This design was run with modified .lib files in place of the original ASAP7 PDK's. Gate delays, capacitances and power were changed (see the excerpt below), so these are not the results of the original ASAP7. The PDK's .lef, .gds and wire RC files are unchanged.

`src/rtl/ysyx_22040386_mem_arb.sv`:
```
// Two-requester (IFU / LSU) arbiter and sequencer for the shared memory port, with timeout error responses.
// Optional YSYX_22040386_ARB_RR_EN selects round-robin arbitration; default is fixed LSU priority.
module ysyx_22040386_mem_arb #(
  parameter int TIMEOUT = 1023
) (
  input  logic        i_ARB_clk,
  input  logic        i_ARB_rst,
  input  logic        i_ARB_if_req,
  input  logic [63:0] i_ARB_if_addr,
  output logic        o_ARB_if_gnt,
  output logic        o_ARB_if_rvalid,
  output logic [63:0] o_ARB_if_rdata,
  output logic        o_ARB_if_err,
  input  logic        i_ARB_ls_req,
  input  logic        i_ARB_ls_we,
  input  logic [63:0] i_ARB_ls_addr,
  input  logic [63:0] i_ARB_ls_wdata,
  input  logic [7:0]  i_ARB_ls_wmask,
  output logic        o_ARB_ls_gnt,
  output logic        o_ARB_ls_rvalid,
  output logic [63:0] o_ARB_ls_rdata,
  output logic        o_ARB_ls_err,
  output logic        o_ARB_mem_req,
  output logic        o_ARB_mem_we,
  output logic [63:0] o_ARB_mem_addr,
  output logic [63:0] o_ARB_mem_wdata,
  output logic [7:0]  o_ARB_mem_wmask,
  input  logic        i_ARB_mem_ack,
  input  logic        i_ARB_mem_rvalid,
  input  logic [63:0] i_ARB_mem_rdata
);

  localparam int CW = $clog2(TIMEOUT + 1);
  localparam logic [CW-1:0] TMO = CW'(TIMEOUT);

  localparam logic [1:0] S_IDLE  = 2'd0;
  localparam logic [1:0] S_ISSUE = 2'd1;
  localparam logic [1:0] S_WAIT  = 2'd2;
  localparam logic [1:0] S_RESP  = 2'd3;

  logic [1:0]    state;
  logic          owner_ls;
  logic          we_q;
  logic [63:0]   addr_q;
  logic [63:0]   wdata_q;
  logic [7:0]    wmask_q;
  logic [63:0]   rdata_q;
  logic          err_q;
  logic [CW-1:0] cnt;
  logic          gnt_if;
  logic          gnt_ls;

`ifdef YSYX_22040386_ARB_RR_EN
  logic last_ls;

  // On a conflict the side not granted last wins; pointer starts at IF so LSU wins first.
  always_comb begin
    gnt_if = 1'b0;
    gnt_ls = 1'b0;
    if (state == S_IDLE) begin
      if (i_ARB_if_req && i_ARB_ls_req) begin
        gnt_ls = ~last_ls;
        gnt_if = last_ls;
      end else begin
        gnt_ls = i_ARB_ls_req;
        gnt_if = i_ARB_if_req;
      end
    end
  end

  always_ff @(posedge i_ARB_clk) begin
    if (i_ARB_rst)
      last_ls <= 1'b0;
    else if (gnt_if || gnt_ls)
      last_ls <= gnt_ls;
  end
`else
  always_comb begin
    gnt_if = 1'b0;
    gnt_ls = 1'b0;
    if (state == S_IDLE) begin
      gnt_ls = i_ARB_ls_req;
      gnt_if = i_ARB_if_req & ~i_ARB_ls_req;
    end
  end
`endif

  always_ff @(posedge i_ARB_clk) begin
    if (i_ARB_rst) begin
      state    <= S_IDLE;
      owner_ls <= 1'b0;
      we_q     <= 1'b0;
      addr_q   <= 64'd0;
      wdata_q  <= 64'd0;
      wmask_q  <= 8'd0;
      rdata_q  <= 64'd0;
      err_q    <= 1'b0;
      cnt      <= '0;
    end else begin
      case (state)
        S_IDLE: begin
          if (gnt_if || gnt_ls) begin
            owner_ls <= gnt_ls;
            we_q     <= gnt_ls & i_ARB_ls_we;
            addr_q   <= gnt_ls ? i_ARB_ls_addr : i_ARB_if_addr;
            wdata_q  <= gnt_ls ? i_ARB_ls_wdata : 64'd0;
            wmask_q  <= (gnt_ls && i_ARB_ls_we) ? i_ARB_ls_wmask : 8'd0;
            err_q    <= 1'b0;
            cnt      <= '0;
            state    <= S_ISSUE;
          end
        end
        S_ISSUE, S_WAIT: begin
          cnt <= cnt + CW'(1);
          // A response in ISSUE only counts together with the ack that accepts the request.
          if (i_ARB_mem_rvalid && (state == S_WAIT || i_ARB_mem_ack)) begin
            rdata_q <= i_ARB_mem_rdata;
            err_q   <= 1'b0;
            state   <= S_RESP;
          end else if (cnt == TMO) begin
            rdata_q <= 64'hFFFF_FFFF_FFFF_FFFF;
            err_q   <= 1'b1;
            state   <= S_RESP;
          end else if (state == S_ISSUE && i_ARB_mem_ack) begin
            state <= S_WAIT;
          end
        end
        default: state <= S_IDLE;
      endcase
    end
  end

  assign o_ARB_if_gnt    = gnt_if;
  assign o_ARB_ls_gnt    = gnt_ls;
  assign o_ARB_if_rvalid = (state == S_RESP) & ~owner_ls;
  assign o_ARB_ls_rvalid = (state == S_RESP) & owner_ls;
  assign o_ARB_if_rdata  = rdata_q;
  assign o_ARB_ls_rdata  = rdata_q;
  assign o_ARB_if_err    = o_ARB_if_rvalid & err_q;
  assign o_ARB_ls_err    = o_ARB_ls_rvalid & err_q;
  assign o_ARB_mem_req   = (state == S_ISSUE);
  assign o_ARB_mem_we    = we_q;
  assign o_ARB_mem_addr  = addr_q;
  assign o_ARB_mem_wdata = wdata_q;
  assign o_ARB_mem_wmask = wmask_q;

endmodule
```
`config.mk`:
```
export PLATFORM = asap7
export DESIGN_NAME = ysyx_22040386_mem_arb
export DESIGN_NICKNAME = d
export VERILOG_FILES = /design/src/rtl/ysyx_22040386_mem_arb.sv
export SDC_FILE = /design/constraint.sdc
export NUM_CORES = 1
export LEC_CHECK = 0
export BUFFER_PORTS_ARGS = -buffer_cell BUFx2_ASAP7_75t_R
export CAP_MARGIN = 20
export CORE_MARGIN = 1.5
export CORE_UTILIZATION = 45
export CORNER = WC
export DETAILED_ROUTE_END_ITERATION = 12
export HOLD_SLACK_MARGIN = 2.0
export PLACE_DENSITY = 0.77
export SLEW_MARGIN = 20
export SYNTH_ARGS = -nofsm -noshare
export SYNTH_HDL_FRONTEND = slang
export SYNTH_SLANG_ARGS = --single-unit
export WC_NLDM_LIB_FILES = /design/modified/asap7sc7p5t_AO_RVT_SS_nldm_211120.lib /design/modified/asap7sc7p5t_INVBUF_RVT_SS_nldm_220122.lib /design/modified/asap7sc7p5t_OA_RVT_SS_nldm_211120.lib /design/modified/asap7sc7p5t_SIMPLE_RVT_SS_nldm_211120.lib /design/modified/asap7sc7p5t_SEQ_RVT_SS_nldm_220123.lib
```
`constraint.sdc`:
```
# times in ps, capacitances in fF
create_clock -name i_ARB_clk -period 640 [get_ports i_ARB_clk]
set_input_delay 32 -clock i_ARB_clk [delete_from_list [all_inputs] [get_ports i_ARB_clk]]
set_output_delay 32 -clock i_ARB_clk [all_outputs]
set_load 2 [all_outputs]
```
`asap7_excerpts/config.mk`:
```
# Excerpt of asap7/config.mk
# The design's config.mk overrides what is set with ?=.
export DONT_USE_CELLS          = *x1p*_ASAP7* *xp*_ASAP7*
export DONT_USE_CELLS          += SDF* ICG*
export MIN_ROUTING_LAYER       ?= M2
export MIN_CLK_ROUTING_LAYER   ?= M4
export MAX_ROUTING_LAYER       ?= M7
```
`asap7_excerpts/tech.lef`:
```
# Excerpt of asap7/lef/asap7_tech_1x_201209.lef
LAYER M1
  TYPE ROUTING ;
  DIRECTION VERTICAL ;
  PITCH 0.036 ;
  WIDTH 0.018 ;
END M1
LAYER M2
  TYPE ROUTING ;
  DIRECTION HORIZONTAL ;
  WIDTH 0.018 ;
  PITCH 0.045 0.036 ;
END M2
LAYER M3
  TYPE ROUTING ;
  DIRECTION VERTICAL ;
  PITCH 0.036 ;
  WIDTH 0.018 ;
END M3
LAYER M4
  TYPE ROUTING ;
  DIRECTION HORIZONTAL ;
  PITCH 0.048 ;
  WIDTH 0.024 ;
END M4
LAYER M5
  TYPE ROUTING ;
  DIRECTION VERTICAL ;
  PITCH 0.048 ;
  WIDTH 0.024 ;
END M5
LAYER M6
  TYPE ROUTING ;
  DIRECTION HORIZONTAL ;
  PITCH 0.064 ;
  WIDTH 0.032 ;
END M6
LAYER M7
  TYPE ROUTING ;
  DIRECTION VERTICAL ;
  PITCH 0.064 ;
  WIDTH 0.032 ;
  TYPE ROUTING ;
  DIRECTION VERTICAL ;
END M7
# Excerpt of asap7/lef/asap7sc7p5t_28_R_1x_220121a.lef
SITE asap7sc7p5t
  CLASS CORE ;
  SIZE 0.054 BY 0.270 ;
END asap7sc7p5t
```
`asap7_excerpts/setRC.tcl`:
```
# Excerpt of asap7/setRC.tcl
# kohm/um and fF/um, for estimates until the routed wires are extracted.
set_layer_rc -layer M2 -resistance 4.62311E-02 -capacitance 1.84542E-01
set_layer_rc -layer M3 -resistance 3.63251E-02 -capacitance 1.53955E-01
set_layer_rc -layer M4 -resistance 2.03083E-02 -capacitance 1.89434E-01
set_layer_rc -layer M5 -resistance 1.93005E-02 -capacitance 1.71593E-01
set_layer_rc -layer M6 -resistance 1.18619E-02 -capacitance 1.76146E-01
set_layer_rc -layer M7 -resistance 1.25311E-02 -capacitance 1.47030E-01
set_wire_rc -signal -resistance 3.23151E-02 -capacitance 1.73323E-01
set_wire_rc -clock -resistance 5.13971E-02 -capacitance 1.44549E-01
```
`asap7_excerpts/modified/cells.lib`:
```
/* modified .lib (not the original values) */
/* An excerpt, not the whole library; the values are the modified ones that the flow read. It holds,
   for a selection of cell families, the type with the most total area after synthesis of the first
   run. It also covers part of the worst setup path after synthesis of the first run. Some of that
   path's arcs have their delay table, with only the index points near the path's slews and loads.
   The other tables are samples, cut to their first index points. All files have the units and
   conditions of the first. Other cells, attributes and tables are omitted. */
/* /design/modified/asap7sc7p5t_AO_RVT_SS_nldm_211120.lib (modified) */
library (asap7sc7p5t_AO_RVT_SS_nldm_211120) {
  delay_model : table_lookup;
  capacitive_load_unit (1,ff);
  leakage_power_unit : "1pW";
  time_unit : "1ps";
  voltage_unit : "1V";
  input_threshold_pct_fall : 50;
  input_threshold_pct_rise : 50;
  nom_voltage : 0.63;
  output_threshold_pct_fall : 50;
  output_threshold_pct_rise : 50;
  slew_lower_threshold_pct_fall : 10;
  slew_lower_threshold_pct_rise : 10;
  slew_upper_threshold_pct_fall : 90;
  slew_upper_threshold_pct_rise : 90;
  lu_table_template (delay_template_7x7_x1) {
    variable_1 : input_net_transition;
    variable_2 : total_output_net_capacitance;
  }
  power_lut_template (power_template_7x7_x1) {
    variable_1 : input_transition_time;
    variable_2 : total_output_net_capacitance;
  }
  cell (AOI21x1_ASAP7_75t_R) {
    area : 0.11664;
    pin (Y) {
      direction : output;
      function : "(!A1 * !B) + (!A2 * !B)";
      timing () {
        related_pin : "A1";
        timing_sense : negative_unate;
        timing_type : combinational;
        cell_fall (delay_template_7x7_x1) {
          index_1 ("10, 20, 40");
          index_2 ("5.76, 11.52, 23.04");
          values ( \
            "31.0423, 53.3663, 97.9872", \
            "34.0639, 56.3727, 101.024", \
            "40.3145, 62.5391, 107.096" \
          );
        }
      }
    }
    pin (A1) {
      direction : input;
      capacitance : 1.26622;
      rise_capacitance : 1.2556;
      fall_capacitance : 1.26622;
    }
    pin (A2) {
      direction : input;
      capacitance : 1.08898;
      rise_capacitance : 1.08898;
      fall_capacitance : 1.08622;
    }
    pin (B) {
      direction : input;
      capacitance : 1.31161;
      rise_capacitance : 1.31161;
      fall_capacitance : 1.30902;
    }
  }
  cell (AOI221x1_ASAP7_75t_R) {
    area : 0.20412;
    leakage_power () {
      value : 1865.46;
    }
    pin (Y) {
      direction : output;
      function : "(!A1 * !B1 * !C) + (!A1 * !B2 * !C) + (!A2 * !B1 * !C) + (!A2 * !B2 * !C)";
      internal_power () {
        related_pin : "C";
        when : "(!A1 * !A2 * !B1 * !B2)";
        rise_power (power_template_7x7_x1) {
          index_1 ("5, 10, 20");
          index_2 ("0.72, 1.44");
          values ( \
            "0.155571, 0.157248", \
            "0.154429, 0.155018", \
            "0.150738, 0.153373" \
          );
        }
      }
    }
    pin (A1) {
      direction : input;
      capacitance : 1.00969;
      rise_capacitance : 0.99486;
      fall_capacitance : 1.00969;
    }
    pin (A2) {
      direction : input;
      capacitance : 0.954145;
      rise_capacitance : 0.949345;
      fall_capacitance : 0.954145;
    }
    pin (B1) {
      direction : input;
      capacitance : 1.01122;
      rise_capacitance : 1.00101;
      fall_capacitance : 1.01122;
    }
    pin (B2) {
      direction : input;
      capacitance : 0.962147;
      rise_capacitance : 0.958564;
      fall_capacitance : 0.962147;
    }
    pin (C) {
      direction : input;
      capacitance : 1.00444;
      rise_capacitance : 1.00444;
      fall_capacitance : 1.00236;
    }
  }
}
/* /design/modified/asap7sc7p5t_INVBUF_RVT_SS_nldm_220122.lib (modified) */
library (asap7sc7p5t_INVBUF_RVT_SS_nldm_211120) {
  lu_table_template (delay_template_7x7_x1) {
    variable_1 : input_net_transition;
    variable_2 : total_output_net_capacitance;
  }
  cell (BUFx2_ASAP7_75t_R) {
    area : 0.0729;
    leakage_power () {
      value : 3545.49;
    }
    pin (Y) {
      direction : output;
      function : "A";
    }
    pin (A) {
      direction : input;
      capacitance : 0.61793;
      rise_capacitance : 0.61793;
      fall_capacitance : 0.617777;
    }
  }
  cell (BUFx6f_ASAP7_75t_R) {
    area : 0.1458;
    pin (Y) {
      direction : output;
      function : "A";
      timing () {
        related_pin : "A";
        timing_sense : positive_unate;
        timing_type : combinational;
        cell_fall (delay_template_7x7_x1) {
          index_1 ("10, 20, 40, 80, 160, 320");
          index_2 ("5.76, 11.52, 23.04");
          values ( \
            "34.6582, 41.4144, 53.5202", \
            "38.9529, 45.7841, 57.8783", \
            "47.3064, 54.1018, 66.1528", \
            "59.876, 67.0768, 79.4058", \
            "76.5134, 84.2148, 97.0391", \
            "97.7589, 106.324, 119.853" \
          );
        }
      }
    }
    pin (A) {
      direction : input;
      capacitance : 1.36547;
      rise_capacitance : 1.36547;
      fall_capacitance : 1.36398;
    }
  }
  cell (INVx1_ASAP7_75t_R) {
    area : 0.04374;
    leakage_power () {
      value : 1414.32;
    }
    pin (Y) {
      direction : output;
      function : "!A";
      timing () {
        related_pin : "A";
        timing_sense : negative_unate;
        timing_type : combinational;
        cell_rise (delay_template_7x7_x1) {
          index_1 ("5, 10");
          index_2 ("0.72, 1.44, 2.88");
          values ( \
            "13.9104, 20.4726, 33.4302", \
            "16.3877, 22.9951, 35.9675" \
          );
        }
      }
    }
    pin (A) {
      direction : input;
      capacitance : 0.636643;
      rise_capacitance : 0.636643;
      fall_capacitance : 0.635923;
    }
  }
}
/* /design/modified/asap7sc7p5t_OA_RVT_SS_nldm_211120.lib (modified) */
library (asap7sc7p5t_OA_RVT_SS_nldm_211120) {
  lu_table_template (delay_template_7x7_x1) {
    variable_1 : input_net_transition;
    variable_2 : total_output_net_capacitance;
  }
  cell (OA211x2_ASAP7_75t_R) {
    area : 0.11664;
    leakage_power () {
      value : 3075.27;
    }
    pin (Y) {
      direction : output;
      function : "(A1 * B * C) + (A2 * B * C)";
      timing () {
        related_pin : "A1";
        timing_sense : positive_unate;
        timing_type : combinational;
        cell_rise (delay_template_7x7_x1) {
          index_1 ("5, 10, 20");
          index_2 ("1.44, 2.88");
          values ( \
            "39.7256, 46.5763", \
            "41.1825, 48.0164", \
            "44.2918, 51.1457" \
          );
        }
      }
    }
    pin (A1) {
      direction : input;
      capacitance : 0.633525;
      rise_capacitance : 0.630076;
      fall_capacitance : 0.633525;
    }
    pin (A2) {
      direction : input;
      capacitance : 0.673964;
      rise_capacitance : 0.673964;
      fall_capacitance : 0.673334;
    }
    pin (B) {
      direction : input;
      capacitance : 0.510919;
      rise_capacitance : 0.510919;
      fall_capacitance : 0.503909;
    }
    pin (C) {
      direction : input;
      capacitance : 0.525218;
      rise_capacitance : 0.525218;
      fall_capacitance : 0.515577;
    }
  }
}
/* /design/modified/asap7sc7p5t_SIMPLE_RVT_SS_nldm_211120.lib (modified) */
library (asap7sc7p5t_SIMPLE_RVT_SS_nldm_211120) {
  lu_table_template (delay_template_7x7_x1) {
    variable_1 : input_net_transition;
    variable_2 : total_output_net_capacitance;
  }
  power_lut_template (power_template_7x7_x1) {
    variable_1 : input_transition_time;
    variable_2 : total_output_net_capacitance;
  }
  cell (AND2x2_ASAP7_75t_R) {
    area : 0.08748;
    leakage_power () {
      value : 2484.31;
    }
    pin (Y) {
      direction : output;
      function : "(A * B)";
      timing () {
        related_pin : "A";
        timing_sense : positive_unate;
        timing_type : combinational;
        cell_rise (delay_template_7x7_x1) {
          index_1 ("5, 10, 20");
          index_2 ("1.44, 2.88");
          values ( \
            "30.0315, 36.0531", \
            "31.5449, 37.5635", \
            "34.325, 40.3249" \
          );
        }
      }
      internal_power () {
        related_pin : "B";
        rise_power (power_template_7x7_x1) {
          index_1 ("5, 10, 20");
          index_2 ("1.44, 2.88, 5.76");
          values ( \
            "0.0902512, 0.0941837, 0.0976761", \
            "0.0891475, 0.0928194, 0.0964074", \
            "0.0868393, 0.0902402, 0.093628" \
          );
        }
      }
    }
    pin (A) {
      direction : input;
      capacitance : 0.447496;
      rise_capacitance : 0.447496;
      fall_capacitance : 0.437154;
    }
    pin (B) {
      direction : input;
      capacitance : 0.490388;
      rise_capacitance : 0.489888;
      fall_capacitance : 0.490388;
    }
  }
  cell (NAND2x1_ASAP7_75t_R) {
    area : 0.08748;
    leakage_power () {
      value : 1162.69;
    }
    pin (Y) {
      direction : output;
      function : "(!A) + (!B)";
      timing () {
        related_pin : "A";
        timing_sense : negative_unate;
        timing_type : combinational;
        cell_rise (delay_template_7x7_x1) {
          index_1 ("5, 10, 20");
          index_2 ("0.72, 1.44, 2.88");
          values ( \
            "19.0212, 25.0526, 36.8612", \
            "21.1105, 27.1937, 39.0513", \
            "25.606, 31.6522, 43.5102" \
          );
        }
      }
    }
    pin (A) {
      direction : input;
      capacitance : 0.989642;
      rise_capacitance : 0.989642;
      fall_capacitance : 0.954889;
    }
    pin (B) {
      direction : input;
      capacitance : 0.989155;
      rise_capacitance : 0.989057;
      fall_capacitance : 0.989155;
    }
  }
  cell (NOR2x1_ASAP7_75t_R) {
    area : 0.08748;
    leakage_power () {
      value : 1717.71;
    }
    pin (Y) {
      direction : output;
      function : "(!A * !B)";
    }
    pin (A) {
      direction : input;
      capacitance : 1.26928;
      rise_capacitance : 1.23267;
      fall_capacitance : 1.26928;
    }
    pin (B) {
      direction : input;
      capacitance : 1.29013;
      rise_capacitance : 1.29013;
      fall_capacitance : 1.28781;
    }
  }
  cell (NOR2x2_ASAP7_75t_R) {
    area : 0.1458;
    pin (Y) {
      direction : output;
      function : "(!A * !B)";
      timing () {
        related_pin : "B";
        timing_sense : negative_unate;
        timing_type : combinational;
        cell_rise (delay_template_7x7_x1) {
          index_1 ("10, 20, 40");
          index_2 ("1.44, 2.88");
          values ( \
            "14.0491, 18.9565", \
            "17.0117, 21.9099", \
            "21.1576, 27.6183" \
          );
        }
      }
    }
    pin (A) {
      direction : input;
      capacitance : 2.44368;
      rise_capacitance : 2.37403;
      fall_capacitance : 2.44368;
    }
    pin (B) {
      direction : input;
      capacitance : 2.60175;
      rise_capacitance : 2.60175;
      fall_capacitance : 2.59835;
    }
  }
  cell (OR2x2_ASAP7_75t_R) {
    area : 0.08748;
    leakage_power () {
      value : 3093.52;
    }
    pin (Y) {
      direction : output;
      function : "(A) + (B)";
    }
    pin (A) {
      direction : input;
      capacitance : 0.515607;
      rise_capacitance : 0.506461;
      fall_capacitance : 0.515607;
    }
    pin (B) {
      direction : input;
      capacitance : 0.530635;
      rise_capacitance : 0.530635;
      fall_capacitance : 0.529538;
    }
  }
  cell (OR4x1_ASAP7_75t_R) {
    area : 0.10206;
    pin (Y) {
      direction : output;
      function : "(A) + (B) + (C) + (D)";
      timing () {
        related_pin : "D";
        timing_sense : positive_unate;
        timing_type : combinational;
        cell_fall (delay_template_7x7_x1) {
          index_1 ("20, 40, 80, 160");
          index_2 ("0.72, 1.44");
          values ( \
            "65.6755, 72.6252", \
            "69.181, 76.1388", \
            "75.2113, 82.2578", \
            "82.746, 90.1498" \
          );
        }
      }
    }
    pin (A) {
      direction : input;
      capacitance : 0.603847;
      rise_capacitance : 0.603847;
      fall_capacitance : 0.600775;
    }
    pin (B) {
      direction : input;
      capacitance : 0.555769;
      rise_capacitance : 0.548794;
      fall_capacitance : 0.555769;
    }
    pin (C) {
      direction : input;
      capacitance : 0.55138;
      rise_capacitance : 0.542762;
      fall_capacitance : 0.55138;
    }
    pin (D) {
      direction : input;
      capacitance : 0.572191;
      rise_capacitance : 0.561667;
      fall_capacitance : 0.572191;
    }
  }
  cell (XNOR2x2_ASAP7_75t_R) {
    area : 0.16038;
    leakage_power () {
      value : 4427.95;
    }
    pin (Y) {
      direction : output;
      function : "(A * B) + (!A * !B)";
      timing () {
        related_pin : "A";
        timing_sense : positive_unate;
        timing_type : combinational;
        when : "B";
        cell_rise (delay_template_7x7_x1) {
          index_1 ("5, 10");
          index_2 ("1.44, 2.88, 5.76");
          values ( \
            "34.804, 41.2271, 52.325", \
            "36.2484, 42.6737, 53.7728" \
          );
        }
      }
    }
    pin (A) {
      direction : input;
      capacitance : 1.07361;
      rise_capacitance : 1.07264;
      fall_capacitance : 1.07361;
    }
    pin (B) {
      direction : input;
      capacitance : 1.02196;
      rise_capacitance : 1.02196;
      fall_capacitance : 0.920641;
    }
  }
}
/* /design/modified/asap7sc7p5t_SEQ_RVT_SS_nldm_220123.lib (modified) */
library (asap7sc7p5t_SEQ_RVT_SS_nldm_220123) {
  lu_table_template (delay_template_7x7) {
    variable_1 : input_net_transition;
    variable_2 : total_output_net_capacitance;
  }
  power_lut_template (passive_power_template_7x1) {
    variable_1 : input_transition_time;
  }
  cell (DFFHQNx1_ASAP7_75t_R) {
    area : 0.2916;
    leakage_power () {
      value : 4564.95;
    }
    pin (QN) {
      direction : output;
      function : "IQN";
      timing () {
        related_pin : "CLK";
        timing_sense : non_unate;
        timing_type : rising_edge;
        cell_fall (delay_template_7x7) {
          index_1 ("5, 10");
          index_2 ("2.88, 5.76, 11.52");
          values ( \
            "114.718, 138.899, 178.521", \
            "117.032, 141.219, 180.835" \
          );
        }
      }
    }
    pin (CLK) {
      direction : input;
      capacitance : 0.437705;
      rise_capacitance : 0.437636;
      fall_capacitance : 0.437705;
      internal_power () {
        when : "(!D * !QN)";
        fall_power (passive_power_template_7x1) {
          index_1 ("5, 10");
          values ( \
            "0.261755, 0.260535" \
          );
        }
      }
    }
    pin (D) {
      direction : input;
      capacitance : 0.514231;
      rise_capacitance : 0.514231;
      fall_capacitance : 0.508284;
    }
    ff (IQN,IQNN) {
      clocked_on : "CLK";
      next_state : "!D";
    }
  }
}
```
(results with the modified .lib)
# Word level (Yosys, flattened, before mapping)
# Cells that the tools add are included.
[word_totals]
register_bits = 215
elab_cells = 57
[op_classes]
add_sub_neg = 1
eq_ne = 7
n_mux = 18
bitwise_logic = 8
n_reduce_logical = 14
[op_table]
columns = ["operator", "n"]
rows = [
  ["2-to-1 mux 64 bit", 4],
  ["one-hot mux 10 bit (2 select lines)", 1],
  ["adder 10 x 1 -> 10 bit (second input constant)", 1],
  ["equality test 10 bit (second input constant)", 1],
  ["2-to-1 mux 10 bit", 1],
  ["2-to-1 mux 2 bit", 4],
  ["2-to-1 mux 8 bit", 1],
  ["AND reduction 2 bit", 4],
  ["bitwise AND 1 bit", 6],
  ["2-to-1 mux 1 bit", 5],
  ["equality test 2 bit (second input constant)", 2],
  ["inequality test 4 bit (second input constant)", 1],
  ["one-hot mux 2 bit (2 select lines)", 1],
  ["nonzero test 2 bit", 2],
  ["logical AND 1 bit", 3],
  ["inequality test 3 bit (second input constant)", 1],
  ["AND reduction 3 bit", 1],
  ["equality test 2 x 1 -> 1 bit (second input constant)", 1],
  ["logical NOT 2 bit", 1],
  ["logical OR 1 bit", 2],
  ["inequality test 2 x 1 -> 1 bit (second input constant)", 1],
  ["NOT 1 bit", 2],
  ["one-hot mux 1 bit (2 select lines)", 1],
  ["OR reduction 2 bit", 1],
]

# Depth between registers and ports, before layout
# Gate-level depths: netlist of the first run.
[depth]
depth_word = 6
ltp_mapped = 8
mapped_depth_nobuf = 6

# Worst setup path before layout of the first run
# Ideal clock, no wire load.
[synth_path]
kind = "register -> register"
from = "register cnt[0]"
to = "register rdata_q[10] (netlist: o_ARB_if_rdata[10])"
t_arrival_ps = 515.2
required_time_ps = 602.2
setup_slack_ps = 87.0
stages_incl_launch_ff = 8
path_buffers = 2
synth_period_minus_slack_ps = 553.0
path_cell_list = "DFFHQNx1 -> OR3x1 -> OR4x1 -> BUFx6f -> NOR2x2 -> AOI21x1 -> BUFx6f -> AOI221x1"
[synth_via]
elab_chain_len = 3
[synth_rtl]
columns = ["element", "line_no", "text"]
rows = [
  ["from (decl)", "49", "logic [CW-1:0] cnt;"],
  ["from (signal assigned)", "114", "cnt <= cnt + CW'(1);"],
  ["equality test 10 bit", "120", "end else if (cnt == TMO) begin"],
  ["nonzero test 2 bit (no source line)", "-", ""],
  ["AND reduction 2 bit (no source line)", "-", ""],
  ["to (signal assigned)", "117", "rdata_q <= i_ARB_mem_rdata;"],
  ["to (decl)", "47", "logic [63:0] rdata_q;"],
]
# Every way passes these cells.
# A chain may end at the register's enable or synchronous reset.

# Final worst setup path of the first run
[layout_path]
from = "register state[0]"
to = "register addr_q[24] (netlist: o_ARB_mem_addr[24])"
[layout_via]
elab_chain_len = 4
word_cells_on_any_way = 6
cone_classes = "mux (3); reduce/logical (3)"
[layout_rtl]
columns = ["element", "line_no", "text"]
rows = [
  ["from (decl)", "41", "logic [1:0] state;"],
  ["from (signal assigned)", "90", "state <= S_IDLE;"],
  ["from (signal assigned)", "110", "state <= S_ISSUE;"],
  ["from (signal assigned)", "119", "state <= S_RESP;"],
  ["logical NOT 2 bit (*)", "81, 100", ""],
  ["2-to-1 mux 1 bit", "81", "if (state == S_IDLE) begin"],
  ["logical OR 1 bit", "102", "if (gnt_if || gnt_ls) begin"],
  ["AND reduction 2 bit (no source line)", "-", ""],
  ["to (signal assigned)", "105", "addr_q <= gnt_ls ? i_ARB_ls_addr : i_ARB_if_addr;"],
  ["to (decl)", "44", "logic [63:0] addr_q;"],
]
# Mark *: on every way between the ends. The rest lies on a longest branch, timed or not.

# Cells and area after synthesis of the first run, for the excerpt's cell types
[synth_cell_usage]
columns = ["cell_type", "n", "total_area_um2"]
rows = [
  ["DFFHQNx1", 215, 62.694],
  ["AOI221x1", 64, 13.064],
  ["AND2x2", 142, 12.422],
  ["INVx1", 280, 12.247],
  ["BUFx2", 146, 10.643],
  ["OA211x2", 66, 7.698],
  ["OR2x2", 67, 5.861],
  ["AOI21x1", 9, 1.050],
  ["BUFx6f", 7, 1.021],
  ["NAND2x1", 8, 0.700],
  ["OR4x1", 3, 0.306],
  ["NOR2x1", 3, 0.262],
  ["XNOR2x2", 1, 0.160],
  ["NOR2x2", 1, 0.146],
  ["types not in the excerpt (13)", 182, 18.531],
  ["total", 1194, 146.806],
]

# Cell delays on the worst setup path before layout of the first run
# Ideal clock, no wire load.
[synth_path_start]
kind = "register -> register"
launch_clock_arrival_ps = 0.0
[synth_arcs]
columns = ["cell_type", "arc", "edges", "in_slew_ps", "fanout", "load_cap_fF", "cell_delay_ps"]
rows = [
  ["DFFHQNx1", "CLK->QN", "rise->fall", 0.0, 7, 5.42, 133.7],
  ["OR3x1", "A->Y", "fall->fall", 99.7, 4, 2.93, 84.6],
  ["OR4x1", "D->Y", "fall->fall", 46.5, 1, 1.36, 76.4],
  ["BUFx6f", "A->Y", "fall->fall", 33.4, 6, 6.68, 45.6],
  ["NOR2x2", "B->Y", "fall->rise", 22.9, 2, 1.77, 18.8],
  ["AOI21x1", "A1->Y", "rise->fall", 36.1, 10, 12.23, 64.1],
  ["BUFx6f", "A->Y", "fall->fall", 106.5, 10, 10.11, 71.0],
  ["AOI221x1", "B1->Y", "fall->rise", 33.6, 1, 0.51, 21.0],
]
[synth_capture]
t_arrival_ps = 515.2
required_time_ps = 602.2
setup_slack_ps = 87.0

(results with the modified .lib)
==> flow_summary.json, run 1 <==
{
  "clk_pin_slew_worst_paths_ps": 33,
  "syn_inst": 1194,
  "synth_nets": 1465,
  "synthToLayoutAreaGrowth_pct": 66.4,
  "globalplace.congestion": 0.636,
  "ir_worst_vdd_uv": 2210,
  "synth_top_area_frac": 0.427,
  "postRouteAntennaNets": 0,
  "hold_path.class": "in -> reg",
  "synthTopCellsByCount": "INVx1 (280), DFFHQNx1 (215), BUFx2 (146), AND2x2 (142), AO32x1 (74)",
  "multiInputGateArea_um2": 60.1,
  "synth.largest_area_cell": "DFFHQNx1",
  "ys_top_cells_by_area": "DFFHQNx1 (43%), AOI221x1 (8.9%), AND2x2 (8.5%)",
  "post-place-ws_ps": 107,
  "skew_ps": 18.4,
  "layout.area.seq_um2": 62.7,
  "yosysSeqAreaShare": 0.427,
  "worstPathCellList": "AND2x4 > NAND2x2 > BUFx5 > AO21x1 > BUFx2 > OA211x2 > BUFx2",
  "relSlewSlack": -0.354,
  "grt_max_degree": 144,
  "vias": 17000,
  "crit_arrival_ps": 779,
  "port_buffers": 542,
  "yosys_warnings": 1,
  "slew_violations": 109,
  "worst-path-max-fanout": 65,
  "fin_util": 0.760,
  "via_per_inst": 6.65,
  "fmax_ghz": 1.59,
  "leakagePower_nw": 5570,
  "cpMostUsedCell": "BUFx2",
  "min_period_ps": 631,
  "drt_iter0_drc": 506,
  "grtUsageTotal": 0.128,
  "drive_gt1_frac": 0.691,
  "setup_violations": 0,
  "grt_pass1_wl_mm": 7.25,
  "rsz0062_at_grt": "no",
  "required_ps": 788,
  "io_pins": 543,
  "synth_most_common_cell": "INVx1",
  "cts_tree": "built",
  "violations": "hold timing, slew limit",
  "drt_pass1_iterations": 4,
  "critPathLaunchType": "register",
  "synthArstFlopShare": 0,
  "power.density_mw_per_mm2": 4250,
  "drv_cap": 0,
  "grt_pass1_vias": 13600,
  "die_w_um": 21.1,
  "cts_root_buffer": "BUFx4",
  "finalCritPeriodShare": 0.985,
  "path_class": "reg -> reg",
  "synth-main-ff-cell": "DFFHQNx1",
  "syn_area_per_cell_um2": 0.123,
  "htree_num_levels": 1,
  "synthDistinctLibCells": 27,
  "ys_seq_elements": 215,
  "fp.dieH_um": 21.1,
  "wl_per_cell_um": 2.39,
  "hold_viol": 39,
  "hold_ws_ps": -72.1,
  "fillers": 1102,
  "totalWireLength_mm": 6.13,
  "slowest_delay_ps": 136,
  "antenna_cells": 0,
  "clkLatencyLatePin_ps": 185,
  "crit_slowest_cell": "BUFx5",
  "finalInstanceArea_um2": 244,
  "status": "finished, violations left",
  "hpwl_mm": 3.21,
  "cts_buffers": 23,
  "worstMarginPinSlew_ps": 433,
  "drc": 0,
  "synth_area_um2": 147,
  "clkSinkCount": 215,
  "setup_tns_ps": 0,
  "fin_ws_ps": 9.50,
  "fin_nets": 2687,
  "clock_path_buffers": 3,
  "grt.overflow.total": 0,
  "num_rows": 66,
  "coreArea_um2": 321,
  "start_util": 0.457,
  "place_area_um2": 181,
  "critPathCaptureType": "register",
  "die-area_um2": 444
}
[routing by layer]
layer  wire length, um  global-route usage  vias up
M7                   4                   0        -
M6                   0                   0        2
M5                 446              0.0497        4
M4                1040              0.0774      407
M3                2940               0.253     1798
M2                1700               0.247     8553
M1                   -                   -     6271
[critical path, delay by kind of cell, from the launching register on]
family	cells	cell delay (ps)
simple gates	2	123
buf+inv	3	208
compound gates	2	97
flops	1	116
[area by class of cell]
| type | instances | share of cell area |
|---|---|---|
| Tap cell | 132 | 0.0158 |
| Timing Repair inverter | 2 | 0.000716 |
| Inverter | 281 | 0.0508 |
| Clock buffer | 37 | 0.0224 |
| Sequential cell | 215 | 0.257 |
| Timing Repair Buffer | 1349 | 0.407 |
| Multi-Input combinational cell | 544 | 0.246 |
| Clock inverter | 2 | 0.000597 |
[through the flow]
step                cells  total power [mW]
floorplan            1194             0.562
global placement     1732             0.659
detailed placement   1734             0.666
CTS                  2132             0.931
global route         2562              1.07
finish               2562              1.04
[sequential cells by signal (all words and copies together), names as in the netlist]
register	count
owner_ls	1
state	2
cnt	10
err_q	1
o_ARB_mem_wdata	64
o_ARB_mem_wmask	8
o_ARB_mem_we	1
o_ARB_if_rdata	64
o_ARB_mem_addr	64
[repair_timing]
| item | CTS | global route |
|---|---|---|
| gates resized for setup | 3 | 0 |
| hold buffers | 356 | 428 |
| endpoints found under the setup margin | 1 | 0 |
| setup buffers | 1 | 0 |
| endpoints found under the hold margin | 212 | 155 |
[power breakdown]
group / internal [mW] / switching (mW) / leakage, nW
clock network: 0.114 / 0.114 / 192
logic: 0.257 / 0.289 / 4540
registers: 0.232 / 0.0253 / 842
[cell families after synthesis]
logic type | Yosys count | synth area share
xor gates and xnor gates | 2 | 0.00218
and+or+nand+nor | 244 | 0.147
buffers and inverters | 435 | 0.164
DFF | 215 | 0.427
AOI/OAI and AO/OA | 298 | 0.260
[final timing paths]
| path | startpoint | endpoint | slack (ps) | cells after the start |
|---|---|---|---|---|
| worst min register to register | cnt[2]$_SDFFE_PP0P_ | cnt[2]$_SDFFE_PP0P_ | 130 | 2 |
| worst max-delay path | state[0]$_SDFFE_PP0P_ | o_ARB_mem_addr[24]$_SDFFE_PP0P_ | 9 | 7 |
| worst min-delay path | i_ARB_if_addr[8] | o_ARB_mem_addr[8]$_SDFFE_PP0P_ | -72 | 3 |
| worst max register to register | state[0]$_SDFFE_PP0P_ | o_ARB_mem_addr[24]$_SDFFE_PP0P_ | 9 | 7 |
[cells in the final DEF (no fill, tap or decap), types with 4 or more instances in the layout]
cell type     n
BUFx6f        5
AOI21x1       9
AND2x2      142
BUFx5         4
BUFx2      1340
OA21x2        8
INVx1       279
BUFx3         4
BUFx8        26
AND3x1        5
AO21x1       73
DFFHQNx1    215
AOI221x1     64
BUFx10        4
OR2x2        67
NAND2x1       7
OR3x1        12
OA211x2      66
AO32x1       74
Note: power is estimated with default switching activity, not from simulation.
==> run 2, diff against run 1 <==
SETUP_SLACK_MARGIN = 40.0   (was not set)
(results with the modified .lib)
==> run 2 against run 1 <==
The run still ends with hold timing, slew limit unresolved. Sequential share of layout area decreased by 0.22 points. Die area unchanged. Clock power about the same. Critical path depth decreased by 1.
==> flow_summary.json, run 2 (same netlist as run 1, synthesis figures left out) <==
{
  "status": "finished, violations left",
  "violations": "hold timing, slew limit",
  "final_common_cell": "BUFx2",
  "critPathTopFamily": "buffers and inverters",
  "setup_violations": 0,
  "min_period_ps": 607,
  "drt_iter0_drc": 456,
  "hold_viol": 38,
  "port_buffers": 542,
  "regToRegEndpoint": "o_ARB_mem_addr[17]$_SDFFE_PP0P_",
  "globalplace.congestion": 0.636,
  "fin_nets": 2696,
  "hold_depth": 4,
  "hold_ws_ps": -45.2,
  "worstMarginPinSlew_ps": 500,
  "drive_gt1_frac": 0.693,
  "critPathCaptureType": "register",
  "leakagePower_nw": 5590,
  "die_w_um": 21.1,
  "num_rows": 66,
  "grt_pass1_wl_mm": 7.18,
  "fin_util": 0.767,
  "die-area_um2": 444,
  "drv_cap": 0,
  "vias": 17200,
  "hold_path.class": "in -> reg",
  "wl_per_cell_um": 2.48,
  "layout_common_cells": "BUFx2 (1342), INVx1 (279), DFFHQNx1 (215)",
  "clock_path_buffers": 3,
  "required_ps": 784,
  "htree_num_levels": 1,
  "cp_num_buf_inv": 2,
  "drt_pass1_iterations": 4,
  "fmax_ghz": 1.65,
  "grt_max_degree": 144,
  "fillers": 1021,
  "grt_pass1_vias": 13500,
  "power.density_mw_per_mm2": 4140,
  "path_class": "reg -> reg",
  "hold_start": "i_ARB_ls_addr[12]",
  "clkSinkCount": 215,
  "rrSetupSlack_ps": 33,
  "grtUsageTotal": 0.126,
  "hpwl_mm": 3.21,
  "cts_root_buffer": "BUFx4",
  "finalPower_mw": 1.02,
  "relSlewSlack": -0.564,
  "io_pins": 543,
  "cts_tree": "built",
  "critPathLaunchType": "register",
  "min_to": "o_ARB_mem_addr[12]$_SDFFE_PP0P_",
  "slew_violations": 116,
  "r2r-start": "state[1]$_SDFFE_PP0P_",
  "coreArea_um2": 321,
  "rsz0062_at_grt": "no",
  "worst-path-max-fanout": 65,
  "clk_pin_slew_worst_paths_ps": 32,
  "postRouteAntennaNets": 0,
  "cts_buffers": 23,
  "totalWireLength_mm": 6.37,
  "skew_ps": 19.8,
  "r2r_cells": 6,
  "crit_arrival_ps": 751,
  "fp.dieH_um": 21.1,
  "antenna_cells": 0,
  "via_per_inst": 6.70,
  "setup_tns_ps": 0,
  "grt.overflow.total": 0,
  "clkLatencyLatePin_ps": 186,
  "worstPathCellList": "AND2x4 > NAND2x2 > BUFx2 > BUFx5 > AO21x1 > OA211x2",
  "crit_slowest_cell": "BUFx5",
  "synthToLayoutAreaGrowth_pct": 67.8,
  "drc": 0,
  "ir_worst_vdd_uv": 1870,
  "start_util": 0.457,
  "slowest_delay_ps": 124,
  "finalCritPeriodShare": 0.948
}
-- run 2: tightest hold or removal path: stages --
cell,delay (ps)
BUFx2,28
AND2x2,32
AO21x1,23
OA211x2,49
-- run 2: report_power, final --
| group | switching [mW] | internal [mW] | total (mW) |
|---|---|---|---|
| clock | 0.113 | 0.114 | 0.227 |
| combinational | 0.285 | 0.245 | 0.534 |
| sequential | 0.0256 | 0.232 | 0.259 |
| total | 0.424 | 0.591 | 1.02 |
-- run 2: metal layers --
| layer | vias to the layer above | wire length, um | part of all wire | GRT usage |
|---|---|---|---|---|
| M1 | 6289 | - | - | - |
| M2 | 8630 | 1750 | 0.28 | 0.247 |
| M4 | 426 | 1060 | 0.17 | 0.0742 |
| M7 | - | 9 | 0.0014 | 0 |
| M5 | 4 | 514 | 0.081 | 0.0514 |
| M3 | 1885 | 3030 | 0.48 | 0.248 |
| M6 | 4 | 1 | 0.00016 | 0 |
-- run 2: metrics by stage --
stage | setup WS, ps | std cells | instance area (um^2)
global route | 36.2 | 2571 | 246
floorplan | 87.0 | 1194 | 147
CTS | 52.9 | 2135 | 213
finish | 33.4 | 2571 | 246
detailed placement | 107 | 1734 | 181
global placement | 114 | 1732 | 180
-- run 2: final cells by class --
class	instances	area [um^2]	area share
multi-input combinational	544	60.1	0.244
timing repair buffer	1358	101	0.412
sequential	215	62.7	0.254
tap	132	3.85	0.0156
inverter	281	12.4	0.0504
clock buffer	37	5.48	0.0223
clock inverter	2	0.146	0.000592
timing repair inverter	2	0.175	0.000710
-- run 2: worst max path at each step --
stage,start,end,slack [ps],depth (start not counted)
2_1_floorplan,cnt[0]$_SDFFE_PP0P_,o_ARB_if_rdata[10]$_SDFFE_PP0P_,87,7
3_3_place_gp,cnt[2]$_SDFFE_PP0P_,o_ARB_if_rdata[0]$_SDFFE_PP0P_,114,6
3_5_place_dp,cnt[2]$_SDFFE_PP0P_,o_ARB_if_rdata[40]$_SDFFE_PP0P_,107,6
4_1_cts,cnt[2]$_SDFFE_PP0P_,o_ARB_if_rdata[50]$_SDFFE_PP0P_,53,7
5_1_grt,state[1]$_SDFFE_PP0P_,o_ARB_mem_addr[17]$_SDFFE_PP0P_,36,6
6_report,state[1]$_SDFFE_PP0P_,o_ARB_mem_addr[17]$_SDFFE_PP0P_,33,6
-- run 2: repair_timing --
item | 4_1_cts | 5_1_grt
endpoints found under the setup margin | 1 | 6
resized for setup | 3 | 5
hold buffers | 358 | 430
endpoints found under the hold margin | 212 | 152
setup buffers | 2 | 0
cloned | 2 | 0
==> run 3, diff against run 2 <==
GPL_TIMING_DRIVEN = 0   (was not set)
(results with the modified .lib)
==> run 3 against run 2 <==
The run ends with hold timing unresolved. Via count rose by 8.8%. Largest power group unchanged. Largest cell class unchanged. Setup slack improved by 6.3 ps. Final area rose by 5.1%. Fmax rose by 1.0%.
==> flow_summary.json, run 3 (same netlist as run 1, synthesis figures left out) <==
{
  "status": "finished, violations left",
  "violations": "hold timing",
  "post-place-ws_ps": 37.3,
  "finalPower_mw": 1.07,
  "drt_iter0_drc": 384,
  "die_w_um": 21.1,
  "num_rows": 66,
  "critPathCaptureType": "register",
  "fin_nets": 2889,
  "hpwl_mm": 3.71,
  "io_pins": 543,
  "fin_util": 0.806,
  "totalWireLength_mm": 7.04,
  "worstMarginPinSlew_ps": 217,
  "port_buffers": 542,
  "clock_path_buffers": 3,
  "hold_start": "i_ARB_if_addr[44]",
  "ir_worst_vdd_uv": 1990,
  "r2r-start": "state[1]$_SDFFE_PP0P_",
  "clkSinkCount": 215,
  "drv_cap": 0,
  "drc": 0,
  "grt_pass1_vias": 14800,
  "fp.dieH_um": 21.1,
  "power.density_mw_per_mm2": 4140,
  "relSlewSlack": 0.321,
  "layout.area.seq_um2": 62.7,
  "hold_ws_ps": -11.7,
  "postRouteAntennaNets": 0,
  "grt.overflow.total": 0,
  "vias": 18800,
  "leakagePower_nw": 5910,
  "slew_violations": 0,
  "drt_pass1_iterations": 5,
  "crit_arrival_ps": 773,
  "fin_ws_ps": 39.7,
  "critPathLaunchType": "register",
  "die-area_um2": 444,
  "rrSetupSlack_ps": 40,
  "rsz0062_at_grt": "yes",
  "min_to": "o_ARB_mem_addr[44]$_SDFFE_PP0P_",
  "final_common_cell": "BUFx2",
  "drive_gt1_frac": 0.715,
  "grtUsageTotal": 0.139,
  "grt_pass1_wl_mm": 7.85,
  "via_per_inst": 6.78,
  "r2r_cells": 10,
  "finalCritPeriodShare": 0.938,
  "hold_depth": 5,
  "layout_common_cells": "BUFx2 (1547), INVx1 (280), DFFHQNx1 (215)",
  "regToRegEndpoint": "o_ARB_mem_addr[60]$_SDFFE_PP0P_",
  "fillers": 1005,
  "hold_path.class": "in -> reg",
  "required_ps": 813,
  "worst-path-max-fanout": 10,
  "coreArea_um2": 321,
  "fmax_ghz": 1.67,
  "multiInputGateArea_um2": 60.1,
  "clkLatencyLatePin_ps": 185,
  "hold_viol": 28,
  "clk_pin_slew_worst_paths_ps": 33,
  "globalplace.congestion": 0.612,
  "grt_max_degree": 14,
  "cts_tree": "built",
  "cts_buffers": 23,
  "cts_root_buffer": "BUFx4",
  "htree_num_levels": 1,
  "setup_violations": 0,
  "path_class": "reg -> reg",
  "wl_per_cell_um": 2.55,
  "antenna_cells": 0,
  "min_period_ps": 600,
  "synthToLayoutAreaGrowth_pct": 76.4,
  "skew_ps": 15.1,
  "start_util": 0.457,
  "setup_tns_ps": 0
}
==> run 3: cell count changes in the layout (fill, tap and decap cells not counted), moves of 2 or more <==
| cell | previous run | this run |
|---|---|---|
| BUFx6f | 5 | 15 |
| BUFx8 | 27 | 25 |
| BUFx3 | 5 | 2 |
| INVx4 | 3 | 0 |
| BUFx2 | 1342 | 1547 |
| BUFx24 | 3 | 0 |
| BUFx10 | 4 | 0 |
| BUFx5 | 4 | 0 |
==> run 3: critical path: stages, from the launching register on <==
cell	delay, ps
DFFHQNx1	110
BUFx6f	49
AND2x4	43
NAND2x2	35
INVx3	29
BUFx2	69
BUFx2	75
AND2x2	44
AO21x1	35
OA211x2	55
BUFx2	39
==> run 3: report_power, final <==
part | switching, mW | internal (mW) | leakage (nW)
Combinational | 0.305 | 0.261 | 4860
Clock | 0.117 | 0.124 | 209
Sequential | 0.0260 | 0.232 | 842
==> run 3: cell type report <==
| cell class | instances | share of cell area |
|---|---|---|
| buffer | 154 | 0.0461 |
| timing repair buffer | 1399 | 0.394 |
| tap | 132 | 0.0149 |
| clock buffer | 40 | 0.0231 |
| sequential | 215 | 0.242 |
| clock inverter | 1 | 0.000281 |
| inverter | 281 | 0.0476 |
| multi-input combinational | 544 | 0.232 |
==> run 3: repair_timing <==
item	4_1_cts	5_1_grt
resized for setup	6	2
hold buffers	384	462
setup endpoints to repair	62	62
endpoints found under the hold margin	205	165
setup buffers	2	9
pin swaps	1	0
==> run 3: metrics by stage <==
| stage | cell area [um^2] | hold WS [ps] | cells |
|---|---|---|---|
| 2_1_floorplan | 147 | 48.1 | 1194 |
| 3_3_place_gp | 190 | 84.8 | 1868 |
| 3_5_place_dp | 190 | 85.3 | 1868 |
| 4_1_cts | 225 | -102 | 2295 |
| 5_1_grt | 259 | -24.6 | 2766 |
| 6_report | 259 | -11.7 | 2766 |
==> run 3: routing by layer <==
metal	global-route usage	vias to the layer above	wire length, um
M1	-	6677	-
M2	0.265	9396	1840
M3	0.291	2161	3470
M4	0.0748	504	1140
M5	0.0477	8	590
M6	0	4	1
M7	0	-	4
==> run 3: how the worst max path moves through the flow <==
stage                          start                               to  cells past startpoint  slack, ps
6_report       state[1]$_SDFFE_PP0P_  o_ARB_mem_addr[60]$_SDFFE_PP0P_                     10         40
5_1_grt        state[1]$_SDFFE_PP0P_                     o_ARB_ls_gnt                      6         28
4_1_cts        state[1]$_SDFFE_PP0P_                     o_ARB_ls_gnt                      6         38
3_5_place_dp     cnt[0]$_SDFFE_PP0P_  o_ARB_if_rdata[39]$_SDFFE_PP0P_                      7         37
3_3_place_gp     cnt[0]$_SDFFE_PP0P_  o_ARB_if_rdata[55]$_SDFFE_PP0P_                      7         41
2_1_floorplan    cnt[0]$_SDFFE_PP0P_  o_ARB_if_rdata[10]$_SDFFE_PP0P_                      7         87
